**config.mk**
```make
export PLATFORM = asap7
export DESIGN_NAME = pipeline_control_flat
export DESIGN_NICKNAME = d
export VERILOG_FILES = /design/src/rtl/pipeline_control_if.sv /design/src/rtl/pipeline_control.sv /design/src/flat_wrapper.sv
export SDC_FILE = /design/constraint.sdc
export NUM_CORES = 1
export LEC_CHECK = 0
export BUFFER_PORTS_ARGS = -buffer_cell BUFx2_ASAP7_75t_R
export CORE_MARGIN = 2.5
export CORE_UTILIZATION = 23
export CORNER = TC
export DETAILED_ROUTE_END_ITERATION = 10
export GPL_TIMING_DRIVEN = 0
export HOLD_SLACK_MARGIN = 2.0
export PLACE_DENSITY_LB_ADDON = 0.12
export SYNTH_ARGS = -nofsm -noshare
export SYNTH_HDL_FRONTEND = slang
export SYNTH_SLANG_ARGS = --single-unit
```
**constraint.sdc**
```tcl
# times in ps, capacitances in fF
create_clock -name clk -period 320 [get_ports clk]
set_input_delay 48 -clock clk [delete_from_list [all_inputs] [get_ports clk]]
set_output_delay 48 -clock clk [all_outputs]
set_load 1 [all_outputs]
```
**src/rtl/pipeline_control_if.sv**
```systemverilog
// Hazard/control bundle between the ID-stage hazard detectors, the pipeline
// registers and the EX operand muxes. The slave side is the pipeline controller.
interface pipeline_control_if #(
   parameter int CNT_W = 16
);
   logic [3:0]       haz_ex;
   logic             stall_ex;
   logic [3:0]       haz_mem;
   logic             redirect;
   logic             pc_we;
   logic             ifid_we;
   logic             ifid_flush;
   logic             idex_bubble;
   logic [1:0]       fwd_a;
   logic [1:0]       fwd_b;
   logic [CNT_W-1:0] stall_cnt;
   logic [CNT_W-1:0] flush_cnt;

   modport master (
      output haz_ex, stall_ex, haz_mem, redirect,
      input  pc_we, ifid_we, ifid_flush, idex_bubble,
      input  fwd_a, fwd_b, stall_cnt, flush_cnt
   );

   modport slave (
      input  haz_ex, stall_ex, haz_mem, redirect,
      output pc_we, ifid_we, ifid_flush, idex_bubble,
      output fwd_a, fwd_b, stall_cnt, flush_cnt
   );
endinterface

```
**src/rtl/pipeline_control.sv**
```systemverilog
// Pipeline controller: turns hazard-detector results and the EX redirect into
// register enables, bubble/flush controls and registered EX forwarding selects,
// and keeps saturating stall/flush event counters for performance debug.
module pipeline_control #(
   parameter int CNT_W = 16
) (
   input logic               clk,
   input logic               rst_n,
   pipeline_control_if.slave ctl
);

   typedef enum logic [1:0] {
      RUN    = 2'd0,
      HOLD   = 2'd1,
      SQUASH = 2'd2
   } state_t;

   localparam logic [2:0] FROM_EX_RS1  = 3'b001;
   localparam logic [2:0] FROM_EX_RS2  = 3'b010;
   localparam logic [2:0] FROM_MEM_RS1 = 3'b011;
   localparam logic [2:0] FROM_MEM_RS2 = 3'b100;

   localparam logic [CNT_W-1:0] CNT_ONE = CNT_W'(1);
   localparam logic [CNT_W-1:0] CNT_MAX = '1;

   state_t           state;
   state_t           next_state;
   logic             stall_evt;
   logic             flush_evt;
   logic             advance;
   logic [1:0]       fwd_a_next;
   logic [1:0]       fwd_b_next;
   logic [CNT_W-1:0] stall_cnt;
   logic [CNT_W-1:0] flush_cnt;
   logic [1:0]       fwd_a;
   logic [1:0]       fwd_b;

   logic       ex_valid;
   logic [2:0] ex_code;
   logic       mem_valid;
   logic [2:0] mem_code;

   assign ex_valid  = ctl.haz_ex[3];
   assign ex_code   = ctl.haz_ex[2:0];
   assign mem_valid = ctl.haz_mem[3];
   assign mem_code  = ctl.haz_mem[2:0];

   // State register; reset drops straight back to RUN from any stall or squash
   always_ff @(posedge clk or negedge rst_n) begin
      if (!rst_n) begin
         state <= RUN;
      end else begin
         state <= next_state;
      end
   end

   // Next state and Mealy controls; redirect wins over everything, stall only honoured in RUN
   always_comb begin
      next_state      = RUN;
      ctl.pc_we       = 1'b1;
      ctl.ifid_we     = 1'b1;
      ctl.ifid_flush  = 1'b0;
      ctl.idex_bubble = 1'b0;
      stall_evt       = 1'b0;
      flush_evt       = 1'b0;
      if (ctl.redirect) begin
         ctl.ifid_flush  = 1'b1;
         ctl.idex_bubble = 1'b1;
         flush_evt       = 1'b1;
         next_state      = SQUASH;
      end else if (state == RUN && ctl.stall_ex) begin
         ctl.pc_we       = 1'b0;
         ctl.ifid_we     = 1'b0;
         ctl.idex_bubble = 1'b1;
         stall_evt       = 1'b1;
         next_state      = HOLD;
      end
   end

   // Forwarding selects for the instruction about to enter EX; EX-stage data is newer so it wins
   always_comb begin
      advance    = !ctl.idex_bubble && (state != SQUASH);
      fwd_a_next = 2'b00;
      fwd_b_next = 2'b00;
      if (advance) begin
         if (ex_valid && ex_code == FROM_EX_RS1) begin
            fwd_a_next = 2'b01;
         end else if (mem_valid && mem_code == FROM_MEM_RS1) begin
            fwd_a_next = 2'b10;
         end
         if (ex_valid && ex_code == FROM_EX_RS2) begin
            fwd_b_next = 2'b01;
         end else if (mem_valid && mem_code == FROM_MEM_RS2) begin
            fwd_b_next = 2'b10;
         end
      end
   end

   // Capture the selects on the edge that moves ID into EX (zeros for a bubble or squashed slot)
   always_ff @(posedge clk or negedge rst_n) begin
      if (!rst_n) begin
         fwd_a <= 2'b00;
         fwd_b <= 2'b00;
      end else begin
         fwd_a <= fwd_a_next;
         fwd_b <= fwd_b_next;
      end
   end

   // Saturating event counters for load-use bubbles and taken redirects
   always_ff @(posedge clk or negedge rst_n) begin
      if (!rst_n) begin
         stall_cnt <= '0;
         flush_cnt <= '0;
      end else begin
         if (stall_evt && stall_cnt != CNT_MAX) begin
            stall_cnt <= stall_cnt + CNT_ONE;
         end
         if (flush_evt && flush_cnt != CNT_MAX) begin
            flush_cnt <= flush_cnt + CNT_ONE;
         end
      end
   end

   assign ctl.fwd_a     = fwd_a;
   assign ctl.fwd_b     = fwd_b;
   assign ctl.stall_cnt = stall_cnt;
   assign ctl.flush_cnt = flush_cnt;

endmodule
```
**src/flat_wrapper.sv**
```systemverilog
// flat-port wrapper written by rule: the top's interface ports become plain ports
module pipeline_control_flat 
#(
   parameter int CNT_W = 16
)
  (clk, rst_n, ctl_haz_ex, ctl_stall_ex, ctl_haz_mem, ctl_redirect, ctl_pc_we, ctl_ifid_we, ctl_ifid_flush, ctl_idex_bubble, ctl_fwd_a, ctl_fwd_b, ctl_stall_cnt, ctl_flush_cnt);
  pipeline_control_if #(.CNT_W(CNT_W)) ctl_i ();
  input logic clk;
  input logic rst_n;
  input wire logic [$bits(ctl_i.haz_ex)-1:0] ctl_haz_ex;
  input wire logic [$bits(ctl_i.stall_ex)-1:0] ctl_stall_ex;
  input wire logic [$bits(ctl_i.haz_mem)-1:0] ctl_haz_mem;
  input wire logic [$bits(ctl_i.redirect)-1:0] ctl_redirect;
  output wire logic [$bits(ctl_i.pc_we)-1:0] ctl_pc_we;
  output wire logic [$bits(ctl_i.ifid_we)-1:0] ctl_ifid_we;
  output wire logic [$bits(ctl_i.ifid_flush)-1:0] ctl_ifid_flush;
  output wire logic [$bits(ctl_i.idex_bubble)-1:0] ctl_idex_bubble;
  output wire logic [$bits(ctl_i.fwd_a)-1:0] ctl_fwd_a;
  output wire logic [$bits(ctl_i.fwd_b)-1:0] ctl_fwd_b;
  output wire logic [$bits(ctl_i.stall_cnt)-1:0] ctl_stall_cnt;
  output wire logic [$bits(ctl_i.flush_cnt)-1:0] ctl_flush_cnt;
  assign ctl_i.haz_ex = ctl_haz_ex;
  assign ctl_i.stall_ex = ctl_stall_ex;
  assign ctl_i.haz_mem = ctl_haz_mem;
  assign ctl_i.redirect = ctl_redirect;
  assign ctl_pc_we = ctl_i.pc_we;
  assign ctl_ifid_we = ctl_i.ifid_we;
  assign ctl_ifid_flush = ctl_i.ifid_flush;
  assign ctl_idex_bubble = ctl_i.idex_bubble;
  assign ctl_fwd_a = ctl_i.fwd_a;
  assign ctl_fwd_b = ctl_i.fwd_b;
  assign ctl_stall_cnt = ctl_i.stall_cnt;
  assign ctl_flush_cnt = ctl_i.flush_cnt;
  pipeline_control #(.CNT_W(CNT_W)) u_core (.clk(clk), .rst_n(rst_n), .ctl(ctl_i));
endmodule
```
==> results of run 1 <==
-- registers in the layout, indices dropped and copies added, names as in the netlist --
register	flops
u_core.ctl.flush_cnt	16
u_core.ctl.stall_cnt	16
u_core.ctl.fwd_a	2
u_core.ctl.fwd_b	2
u_core.state	2
-- worst max-delay path by stage --
| stage | startpoint | end | slack [ps] |
|---|---|---|---|
| floorplan | u_core.ctl.flush_cnt[0]$_DFFE_PN0P_ | u_core.ctl.flush_cnt[10]$_DFFE_PN0P_ | 19 |
| global placement | u_core.ctl.flush_cnt[0]$_DFFE_PN0P_ | u_core.ctl.flush_cnt[10]$_DFFE_PN0P_ | 2 |
| detailed placement | u_core.ctl.flush_cnt[0]$_DFFE_PN0P_ | u_core.ctl.flush_cnt[10]$_DFFE_PN0P_ | 0.8 |
| CTS | u_core.ctl.flush_cnt[0]$_DFFE_PN0P_ | u_core.ctl.flush_cnt[10]$_DFFE_PN0P_ | 3 |
| global route | u_core.ctl.flush_cnt[0]$_DFFE_PN0P_ | u_core.ctl.flush_cnt[10]$_DFFE_PN0P_ | -1 |
| finish | u_core.ctl.flush_cnt[0]$_DFFE_PN0P_ | u_core.ctl.flush_cnt[10]$_DFFE_PN0P_ | 8 |
-- routing by layer --
metal,wire length [um],up-vias,share of wire
M1,-,780,-
M2,248,1088,0.39
M3,270,79,0.43
M4,58,34,0.092
M5,56,0,0.088
M6,0,0,0
M7,0,-,0
-- what timing repair did --
item,CTS,global route
hold buffers,1,0
endpoints found under the setup margin,0,3
endpoints found under the hold margin,1,0
setup buffers,0,6
-- cells in the mapped netlist, drive strengths merged --
master     number  area (um2)
AND2            5       0.437
NAND3           1       0.160
AO21            2       0.175
OA21            4       0.408
OR4            16        1.63
NOR2           11       0.962
NAND2           2       0.175
AND3            5       0.437
INV            46        2.03
AND5            1       0.117
BUF             3       0.219
AND4            2       0.204
OAI21           7       0.816
OR2             4       0.350
OR3            15        1.33
AOI21           7       0.816
DFFASRHQN      38        14.4
TIEHI           1      0.0437
OR5             4       0.467
NOR3            1       0.160
XNOR2          17        2.76
-- report_power, final --
part	switching, mW	total, mW	leakage (nW)	internal (mW)
Clock	0.0462	0.101	1.21	0.0547
Sequential	0.0446	0.220	6.70	0.175
Combinational	0.0887	0.195	17.5	0.107
-- stage by stage --
| step | utilization | cell area (um2) |
|---|---|---|
| detailed placement | 0.302 | 35.8 |
| floorplan | - | 29.7 |
| global route | 0.315 | 37.3 |
| CTS | 0.311 | 36.8 |
| finish | 0.315 | 37.3 |
| global placement | 0.302 | 35.8 |
-- final cells by class --
type,count,area share
Timing Repair Buffer,58,0.116
Inverter,46,0.0543
Multi-Input combinational cell,104,0.305
Tie cell,38,0.0445
Clock buffer,8,0.0258
Buffer,3,0.00586
Tap cell,80,0.0625
Sequential cell,38,0.386
-- cells by family (layout without fill, tap and decap cells) --
family,count (synthesis),in the layout,share of synthesized area
compound gates,20,20,0.0789
simple gates,67,67,0.229
buf+inv,49,115,0.0799
other cells,1,38,0.00156
flops,38,38,0.513
xor+xnor,17,17,0.0981
==> impl_results.md, run 1 <==
* GR Util M3 at 0.0524
* Share of the clock period used by the worst path after layout at 0.974
* FMAX at roughly 3200 MHz
* Post-CTS resize count at 0
* Reg2reg path depth at 5
* Number of nets with antenna violations after detailed routing at 0
* Total power divided by cell area at 13,800 mW/mm2
* Detailed Routing Iterations Pass 1 at 3
* Root buffer cell: BUFx4_ASAP7_75t_R
* Pre-CTS worst setup slack at 0.846 ps
* Level count of the clock H-tree at 2
* Hold path endpoint: u_core.ctl.fwd_a[1]$_DFF_PN0_
* Die X at ~16 um
* Critical R2R Capture: u_core.ctl.flush_cnt[10]$_DFFE_PN0P_
* Initial core utilization at 0.237
* M2 routing resource usage after global routing at 0.0586
* Number of buffers between clock root and the deepest sink at 2
* Most frequent standard cell in the layout excluding fill and tap cells: BUFx2_ASAP7_75t_R
* Die area at 258 um2
* Global route overflow at 0
* Number of instances in the synthesized netlist at 192
* Cell Count Post-Placement at 360
* Combined area of the multi-input logic cells at between 10 and 15 um2
* Kind of start point of the critical path: flip-flop
* First-pass GRT wire length at 985 um
* Routability Congestion at 0.503
* Global-route track usage on M4 at 0.0180
* P_leak at 25.4 nW
* Iteration-0 DRC count of the detailed router at 35
* Sequential share of the synthesized area at 0.513
* Hold crit path type: input port to flip-flop
* Critical Path Stages at 5
* Crit Path Category: flip-flop to flip-flop
* Buffers and inverters on the worst path at 0
* Final setup slack of the worst path at between 8 and 9 ps
* Clock-pin slew on the worst setup and hold paths at 22 ps
* CTS tree: done
* P&R area growth vs syn at 32.8%
* Sum of routed wire length over all layers at 633 um
* CP arrival at 351 ps
* Post-synthesis instance area at roughly 28 um2
* Drt wl/cell at 1.69 um
* Worst slew slack as a fraction of its limit at 0.460
* PortBufs at slightly above 50
* Slew at the pin closest to its max-slew limit at 173 ps
* Instance count along the most critical hold path at 2
* # rows at 40
* Min-delay src: ctl_haz_mem[3]
* Half-perimeter wire length of the detailed placement result at roughly 500 um
* Maximum Capacitance Violations at 0
* Number of distinct library cells after synthesis at 24
* Share of final-layout standard cells stronger than drive strength 1 at 0.336
* Overall power consumption at 516 uW
* Worst voltage drop across the vdd grid at 0.00404 V
* Slew Limit Fails at 0
* Post-Layout Cell Count at 375
* # IOs at 52
* Worst flop-to-flop path startpoint: u_core.ctl.flush_cnt[0]$_DFFE_PN0P_
* Area taken by flip-flops and latches at 14.4 um2
* Die height at 16.1 um
* Number of global-route vias before repair at about 1.9k
* Most Used Layer, Global Route: M2
* Drt via density at 5.28
* Total Routing Usage GR at 0.0300
* Maximum clock skew at final layout at 3.69 ps
* Source-to-sink clock delay at the later pin of the worst-skew pair at about 57 ps
* Worst-case register-to-register setup slack at 8 ps
* Largest net degree at the start of global routing at 39
* Count of yosys warnings during synthesis at 1
* Top library cells by usage in the layout, fill and taps aside: BUFx2_ASAP7_75t_R (56), INVx1_ASAP7_75t_R (45), DFFASRHQNx1_ASAP7_75t_R (38), TIEHIx1_ASAP7_75t_R (38), OR4x1_ASAP7_75t_R (16)
* Final-report hold violation count at 0
* Slowest stage cell on the critical path: DFFASRHQNx1_ASAP7_75t_R
* Data required time at the worst endpoint at between 300 and 400 ps
* Worst hold margin at about 5.6 ps
* Total negative slack for setup checks at 0 ps
* Critical Path End Type: flip-flop
* Setup-failing EPs final at 0
* Average cell area after synthesis at 0.146 um2
* Total clock sinks at 38
* Final critical path time including I/O delays and setup at 312 ps
* Critical path cell sequence: OR3x2 -> OR5x1 -> OR3x1 -> OR4x1 -> XNOR2x1
* Synth Register Bits at 38
* Slowest cell delay on critical path at 77 ps
* Final Net Count at 306
* Residual DRC count at 0
* Total via count after detailed routing at just under 2k
* Cts bufs inserted at 5
* Antenna diode instance count at 0
* Core Box Area at 118 um2
* Number of filler instances in the final layout at 636
* Top delay family on crit path: simple AND/OR/NAND/NOR gates
* Result of the run: completed
* Largest fanout on the critical path at 6
No activity file was read; power rests on OpenSTA's default activity.
==> inputs of run 2 (changes only) <==
Settings changed: GPL_TIMING_DRIVEN 0 to unset.
==> run 2 against run 1 <==
Register-to-register slack improved by 13 ps. Non-clock buffer count increased by 2. Die area unchanged. Combinational power increased by 9%. Worst hold slack improved by 0.51 ps. Critical path depth unchanged. Highest routed layer unchanged.
==> impl_results.md, run 2 (synthesis gave the netlist of run 1 again) <==
* Result of the run: completed (unchanged)
* Instance area after placement at 36.5 um2 (was 35.8 um2)
* Cell area after layout at 37.5 um2 (was 37.3 um2)
* Drt wl/cell at 1.73 um (was 1.69 um)
* Die height at 16.1 um (unchanged)
* Top library cells by usage in the layout, fill and taps aside: BUFx2_ASAP7_75t_R (53), INVx1_ASAP7_75t_R (45), DFFASRHQNx1_ASAP7_75t_R (38), TIEHIx1_ASAP7_75t_R (38), OR4x1_ASAP7_75t_R (16) (was BUFx2_ASAP7_75t_R (56), INVx1_ASAP7_75t_R (45), DFFASRHQNx1_ASAP7_75t_R (38), TIEHIx1_ASAP7_75t_R (38), OR4x1_ASAP7_75t_R (16))
* Share of final-layout standard cells stronger than drive strength 1 at 0.340 (was 0.336)
* Residual DRC count at 0 (unchanged)
* FMAX at 3350 MHz (was 3210 MHz)
* First-pass GRT wire length at 1010 um (was 985 um)
* Final setup slack of the worst path at 21.5 ps (was 8.31 ps)
* Unrepaired setup endpoints after global routing: no
* Number of buffers between clock root and the deepest sink at 2 (unchanged)
* Worst voltage drop across the vdd grid at 0.00528 V (was 0.00404 V)
* Post-CTS resize count at 0 (unchanged)
* Share of the clock period used by the worst path after layout at 0.933 (was 0.974)
* Iteration-0 DRC count of the detailed router at 44 (was 35)
* Core Box Area at 118 um2 (unchanged)
* Drt via density at 5.29 (was 5.28)
* Hold crit path type: input port to flip-flop (unchanged)
* Total via count after detailed routing at 1,995 (was 1,981)
* Antenna diode instance count at 0 (unchanged)
* Routability Congestion at 0.508 (was 0.503)
* # rows at 40 (unchanged)
* Largest registers ranked by flip-flop count: u_core.ctl.flush_cnt x16, u_core.ctl.stall_cnt x16 (unchanged)
* Total negative slack for setup checks at 0 ps (unchanged)
* Buffers and inverters on the worst path at 0 (unchanged)
* Setup-failing EPs final at 0 (unchanged)
* CTS tree: done (unchanged)
* P&R area growth vs syn at 33.6% (was 32.8%)
* Final Net Count at 308 (was 306)
* Final-report hold violation count at 0 (unchanged)
* P_leak at 25.9 nW (was 25.4 nW)
* Detailed Routing Iterations Pass 1 at 2 (was 3)
* Total Routing Usage GR at 0.0309 (was 0.0300)
* Source-to-sink clock delay at the later pin of the worst-skew pair at 56 ps (was 57 ps)
* Final critical path time including I/O delays and setup at 299 ps (was 312 ps)
* CP arrival at 341 ps (was 351 ps)
* Total clock sinks at 38 (unchanged)
* Slowest stage cell on the critical path: DFFASRHQNx1_ASAP7_75t_R (unchanged)
* Critical path cell sequence: OR5x1 -> OR5x1 -> AND3x1 -> AND3x1 -> XNOR2x2 (was OR3x2 -> OR5x1 -> OR3x1 -> OR4x1 -> XNOR2x1)
* Largest fanout on the critical path at 5 (was 6)
* Crit Path Category: flip-flop to flip-flop (unchanged)
* Number of filler instances in the final layout at 616 (was 636)
* Top delay family on crit path: simple AND/OR/NAND/NOR gates (unchanged)
* Slew Limit Fails at 0 (unchanged)
* Maximum Capacitance Violations at 0 (unchanged)
* Clock-pin slew on the worst setup and hold paths at 23 ps (was 22 ps)
* Die area at 258 um2 (unchanged)
* Critical Path End Type: flip-flop (unchanged)
* Pre-CTS worst setup slack at 23.6 ps (was 0.846 ps)
* Most frequent standard cell in the layout excluding fill and tap cells: BUFx2_ASAP7_75t_R (unchanged)
* Worst slew slack as a fraction of its limit at 0.444 (was 0.460)
* Level count of the clock H-tree at 2 (unchanged)
* Root buffer cell: BUFx4_ASAP7_75t_R (unchanged)
* Total power divided by cell area at 13,900 mW/mm2 (was 13,800 mW/mm2)
* Global route overflow at 0 (unchanged)
* Number of global-route vias before repair at 1,914 (was 1,872)
* Worst-case register-to-register setup slack at 21 ps (was 8 ps)
* Slowest cell delay on critical path at 72 ps (was 77 ps)
* # IOs at 52 (unchanged)
* Sum of routed wire length over all layers at 652 um (was 633 um)
* Kind of start point of the critical path: flip-flop (unchanged)
* Largest net degree at the start of global routing at 39 (unchanged)
* Slew at the pin closest to its max-slew limit at 178 ps (was 173 ps)
* Half-perimeter wire length of the detailed placement result at 522 um (was 500 um)
* Data required time at the worst endpoint at 362 ps (was 360 ps)
* Overall power consumption at 522 uW (was 516 uW)
* Initial core utilization at 0.237 (unchanged)
* Number of nets with antenna violations after detailed routing at 0 (unchanged)
* Maximum clock skew at final layout at 3.58 ps (was 3.69 ps)
* PortBufs at 51 (unchanged)
* Cts bufs inserted at 5 (unchanged)
* Die X at 16.1 um (unchanged)
-- run 2: cell count changes in the layout (fill, tap and decap cells not counted), sizes merged --
cell	before	now
BUF	69	71
-- run 2: where the power goes --
group,leakage (nW),internal [mW],switching [mW]
combinational,18.0,0.110,0.103
clock,1.21,0.0547,0.0461
sequential,6.70,0.175,0.0331
total,25.9,0.340,0.182
-- run 2: per-layer routing --
layer / wire (um) / global-route usage / up-vias
M3: 284 / 0.0538 / 95
M7: 0 / 0 / -
M5: 53 / 0.0200 / 0
M1: - / - / 786
M2: 255 / 0.0624 / 1077
M4: 60 / 0.0170 / 37
M6: 0 / 0 / 0
-- run 2: layout make-up --
type,count,area [um2],area share
timing repair buffer,63,4.75,0.127
inverter,46,2.03,0.0540
sequential,38,14.4,0.384
tie,38,1.66,0.0443
multi-input combinational,104,11.4,0.304
tap,80,2.33,0.0621
clock buffer,8,0.962,0.0256
-- run 2: worst paths after layout --
check / startpoint / end / cells past startpoint
worst max-delay path: u_core.ctl.stall_cnt[0]$_DFFE_PN0P_ / u_core.ctl.stall_cnt[3]$_DFFE_PN0P_ / 5
worst min-delay path: ctl_haz_mem[3] / u_core.ctl.fwd_a[1]$_DFF_PN0_ / 2
worst max register to register: u_core.ctl.stall_cnt[0]$_DFFE_PN0P_ / u_core.ctl.stall_cnt[3]$_DFFE_PN0P_ / 5
worst min register to register: u_core.ctl.stall_cnt[15]$_DFFE_PN0P_ / u_core.ctl.stall_cnt[15]$_DFFE_PN0P_ / 1
max in group asynchronous: rst_n / u_core.ctl.stall_cnt[6]$_DFFE_PN0P_ / 1
min in group asynchronous: rst_n / u_core.ctl.flush_cnt[15]$_DFFE_PN0P_ / 1
-- run 2: worst register-to-register path, stage delays in order (launching register included) --
cell,delay [ps]
DFFASRHQNx1_ASAP7_75t_R,72
OR5x1_ASAP7_75t_R,63
OR5x1_ASAP7_75t_R,54
AND3x1_ASAP7_75t_R,34
AND3x1_ASAP7_75t_R,31
XNOR2x2_ASAP7_75t_R,31
-- run 2: through the flow --
step	util	instances	hold slack (ps)
detailed placement	0.308	368	60.6
global placement	0.308	368	60.8
global route	0.317	377	2.09
finish	0.317	377	6.08
CTS	0.317	377	4.00
floorplan	-	229	26.8
-- run 2: what timing repair did --
item                      4_1_cts  5_1_grt
setup buffers                   0        0
hold endpoints to repair        1        0
hold buffers                    1        0
==> inputs of run 3 (changes only) <==
Settings changed: RECOVER_POWER set to 100.
==> run 3 against run 2 <==
Via count up 0.10%. Clock skew unchanged. Cell count stayed put.
==> impl_results.md, run 3 (synthesis gave the netlist of run 1 again) <==
* Final Net Count at 308 (unchanged)
* Initial core utilization at 0.237 (unchanged)
* Slew Limit Fails at 0 (unchanged)
* Hold crit path type: input port to flip-flop (unchanged)
* Pre-CTS worst setup slack at 23.6 ps (unchanged)
* Critical R2R Capture: u_core.ctl.stall_cnt[3]$_DFFE_PN0P_ (unchanged)
* Top library cells by usage in the layout, fill and taps aside: BUFx2_ASAP7_75t_R (64), INVx1_ASAP7_75t_R (46), DFFASRHQNx1_ASAP7_75t_R (38), TIEHIx1_ASAP7_75t_R (38), OR4x1_ASAP7_75t_R (16) (was BUFx2_ASAP7_75t_R (53), INVx1_ASAP7_75t_R (45), DFFASRHQNx1_ASAP7_75t_R (38), TIEHIx1_ASAP7_75t_R (38), OR4x1_ASAP7_75t_R (16))
* Total power divided by cell area at 13,800 mW/mm2 (was 13,900 mW/mm2)
* CP arrival at 341 ps (about the same)
* Setup-failing EPs final at 0 (unchanged)
* Residual DRC count at 0 (unchanged)
* Iteration-0 DRC count of the detailed router at 50 (was 44)
* Level count of the clock H-tree at 2 (unchanged)
* Number of nets with antenna violations after detailed routing at 0 (unchanged)
* Overall power consumption at 516 uW (was 522 uW)
* Share of the clock period used by the worst path after layout at 0.933 (about the same)
* Number of buffers between clock root and the deepest sink at 2 (unchanged)
* Most frequent standard cell in the layout excluding fill and tap cells: BUFx2_ASAP7_75t_R (unchanged)
* Maximum Capacitance Violations at 0 (unchanged)
* PortBufs at 51 (unchanged)
* Reg2reg path depth at 5 (unchanged)
* Worst flop-to-flop path startpoint: u_core.ctl.stall_cnt[0]$_DFFE_PN0P_ (unchanged)
* Detailed Routing Iterations Pass 1 at 2 (unchanged)
* Source-to-sink clock delay at the later pin of the worst-skew pair at 56 ps (about the same)
* Total clock sinks at 38 (unchanged)
* Worst voltage drop across the vdd grid at 0.00505 V (was 0.00528 V)
* CTS tree: done (unchanged)
* FMAX at 3350 MHz (about the same)
* Wire length on M4 at 58 um (was 60 um)
* Routability Congestion at 0.508 (unchanged)
* Largest registers ranked by flip-flop count: u_core.ctl.flush_cnt x16, u_core.ctl.stall_cnt x16 (unchanged)
* Final critical path time including I/O delays and setup at 299 ps (about the same)
* Worst-case register-to-register setup slack at 21 ps (about the same)
* Kind of start point of the critical path: flip-flop (unchanged)
* Slew at the pin closest to its max-slew limit at 178 ps (about the same)
* First-pass GRT wire length at 1010 um (unchanged)
* Worst slew slack as a fraction of its limit at 0.444 (about the same)
* Cell Count Post-Placement at 368 (unchanged)
* Post-CTS resize count at 0 (unchanged)
* Critical Path Sink: u_core.ctl.stall_cnt[3]$_DFFE_PN0P_ (unchanged)
* Sum of routed wire length over all layers at 654 um (was 652 um)
* Cts bufs inserted at 5 (unchanged)
* Critical path cell sequence: OR5x1 -> OR5x1 -> AND3x1 -> AND3x1 -> XNOR2x2 (unchanged)
* Global route overflow at 0 (unchanged)
* Drt wl/cell at 1.73 um (about the same)
* Share of final-layout standard cells stronger than drive strength 1 at 0.333 (was 0.340)
* Slowest stage cell on the critical path: DFFASRHQNx1_ASAP7_75t_R (unchanged)
* # rows at 40 (unchanged)
* Die area at 258 um2 (unchanged)
* Number of global-route vias before repair at 1,914 (unchanged)
* Startpoint of the most critical setup path: u_core.ctl.stall_cnt[0]$_DFFE_PN0P_ (unchanged)
* Slowest cell delay on critical path at 72 ps (about the same)
* Core Box Area at 118 um2 (unchanged)
* Antenna diode instance count at 0 (unchanged)
* Drt via density at 5.30 (was 5.29)
* Largest net degree at the start of global routing at 39 (unchanged)
* # IOs at 52 (unchanged)
* M3 Routed Length at 285 um (was 284 um)
* M2 routed wirelength after detailed routing at 256 um (was 255 um)
* Unrepaired setup endpoints after global routing: no (unchanged)
* P&R area growth vs syn at 33.0% (was 33.6%)
* P_leak at 25.3 nW (was 25.9 nW)
* Crit Path Category: flip-flop to flip-flop (unchanged)
* Total Routing Usage GR at 0.0309 (unchanged)
* Critical Path Stages at 5 (unchanged)
* Post-Layout Cell Count at 377 (unchanged)
* Buffers and inverters on the worst path at 0 (unchanged)
* Total via count after detailed routing at 1,997 (was 1,995)
* Clock-pin slew on the worst setup and hold paths at 23 ps (about the same)
* Critical Path End Type: flip-flop (unchanged)
* Die height at 16.1 um (unchanged)
* Die X at 16.1 um (unchanged)
* Final setup slack of the worst path at 21.4 ps (was 21.5 ps)
* Root buffer cell: BUFx4_ASAP7_75t_R (unchanged)
* Half-perimeter wire length of the detailed placement result at 522 um (unchanged)
* Largest fanout on the critical path at 5 (unchanged)
* Top delay family on crit path: simple AND/OR/NAND/NOR gates (unchanged)
* Maximum clock skew at final layout at 3.58 ps (unchanged)
* Total negative slack for setup checks at 0 ps (unchanged)
* Result of the run: completed (unchanged)
* Final-report hold violation count at 0 (unchanged)
* Data required time at the worst endpoint at 362 ps (about the same)
==> run 3: changes by cell type in the layout (fill, tap and decap cells not counted) <==
| cell | delta |
|---|---|
| BUFx2_ASAP7_75t_R | +11 |
| BUFx3_ASAP7_75t_R | -11 |
| INVx1_ASAP7_75t_R | +1 |
| INVx2_ASAP7_75t_R | -1 |
| OR3x1_ASAP7_75t_R | +1 |
| OR3x2_ASAP7_75t_R | -1 |
==> run 3: area by class of cell <==
cell class | count | area [um2]
Sequential cell | 38 | 14.4
Multi-Input combinational cell | 104 | 11.4
Clock buffer | 8 | 0.962
Fill cell | 617 | 81.0
Tie cell | 38 | 1.66
Tap cell | 80 | 2.33
Inverter | 46 | 2.01
Timing Repair Buffer | 63 | 4.59
==> run 3: worst register-to-register path, stage delays in order (launching register included) <==
cell and delay [ps]:
DFFASRHQNx1_ASAP7_75t_R 72, OR5x1_ASAP7_75t_R 63, OR5x1_ASAP7_75t_R 54, AND3x1_ASAP7_75t_R 34, AND3x1_ASAP7_75t_R 31, XNOR2x2_ASAP7_75t_R 31
==> run 3: metal layers <==
layer  share of wire  global-route usage
M2              0.39              0.0624
M3              0.44              0.0538
M4             0.089              0.0170
M5             0.081              0.0200
M6                 0                   0
M7                 0                   0
==> run 3: worst min-delay path by stage <==
stage	from	to	slack, ps	depth (start not counted)
5_1_grt	ctl_haz_mem[3]	u_core.ctl.fwd_a[1]$_DFF_PN0_	2	2
2_1_floorplan	rst_n	u_core.ctl.flush_cnt[0]$_DFFE_PN0P_	27	0
6_report	ctl_haz_mem[3]	u_core.ctl.fwd_a[1]$_DFF_PN0_	6	2
3_5_place_dp	u_core.ctl.stall_cnt[15]$_DFFE_PN0P_	u_core.ctl.stall_cnt[15]$_DFFE_PN0P_	61	1
3_3_place_gp	u_core.ctl.flush_cnt[15]$_DFFE_PN0P_	u_core.ctl.flush_cnt[15]$_DFFE_PN0P_	61	1
4_1_cts	ctl_haz_mem[3]	u_core.ctl.fwd_a[1]$_DFF_PN0_	4	2
==> run 3: repair_timing <==
action                    4_1_cts  5_1_grt
setup buffers                   0        0
hold endpoints to repair        1        0
hold buffers                    1        0
==> run 3: per-stage QoR <==
step                      area, um2  hold slack (ps)  utilization
after floorplan                29.7             26.8            -
after global placement         36.5             60.8        0.308
after detailed placement       36.5             60.6        0.308
after CTS                      37.5             4.00        0.317
after global routing           37.4             2.09        0.316
final                          37.4             6.08        0.316
==> run 3: power breakdown <==
group / internal [mW] / switching, mW
Combinational: 0.104 / 0.103
Clock: 0.0547 / 0.0461
Sequential: 0.175 / 0.0325
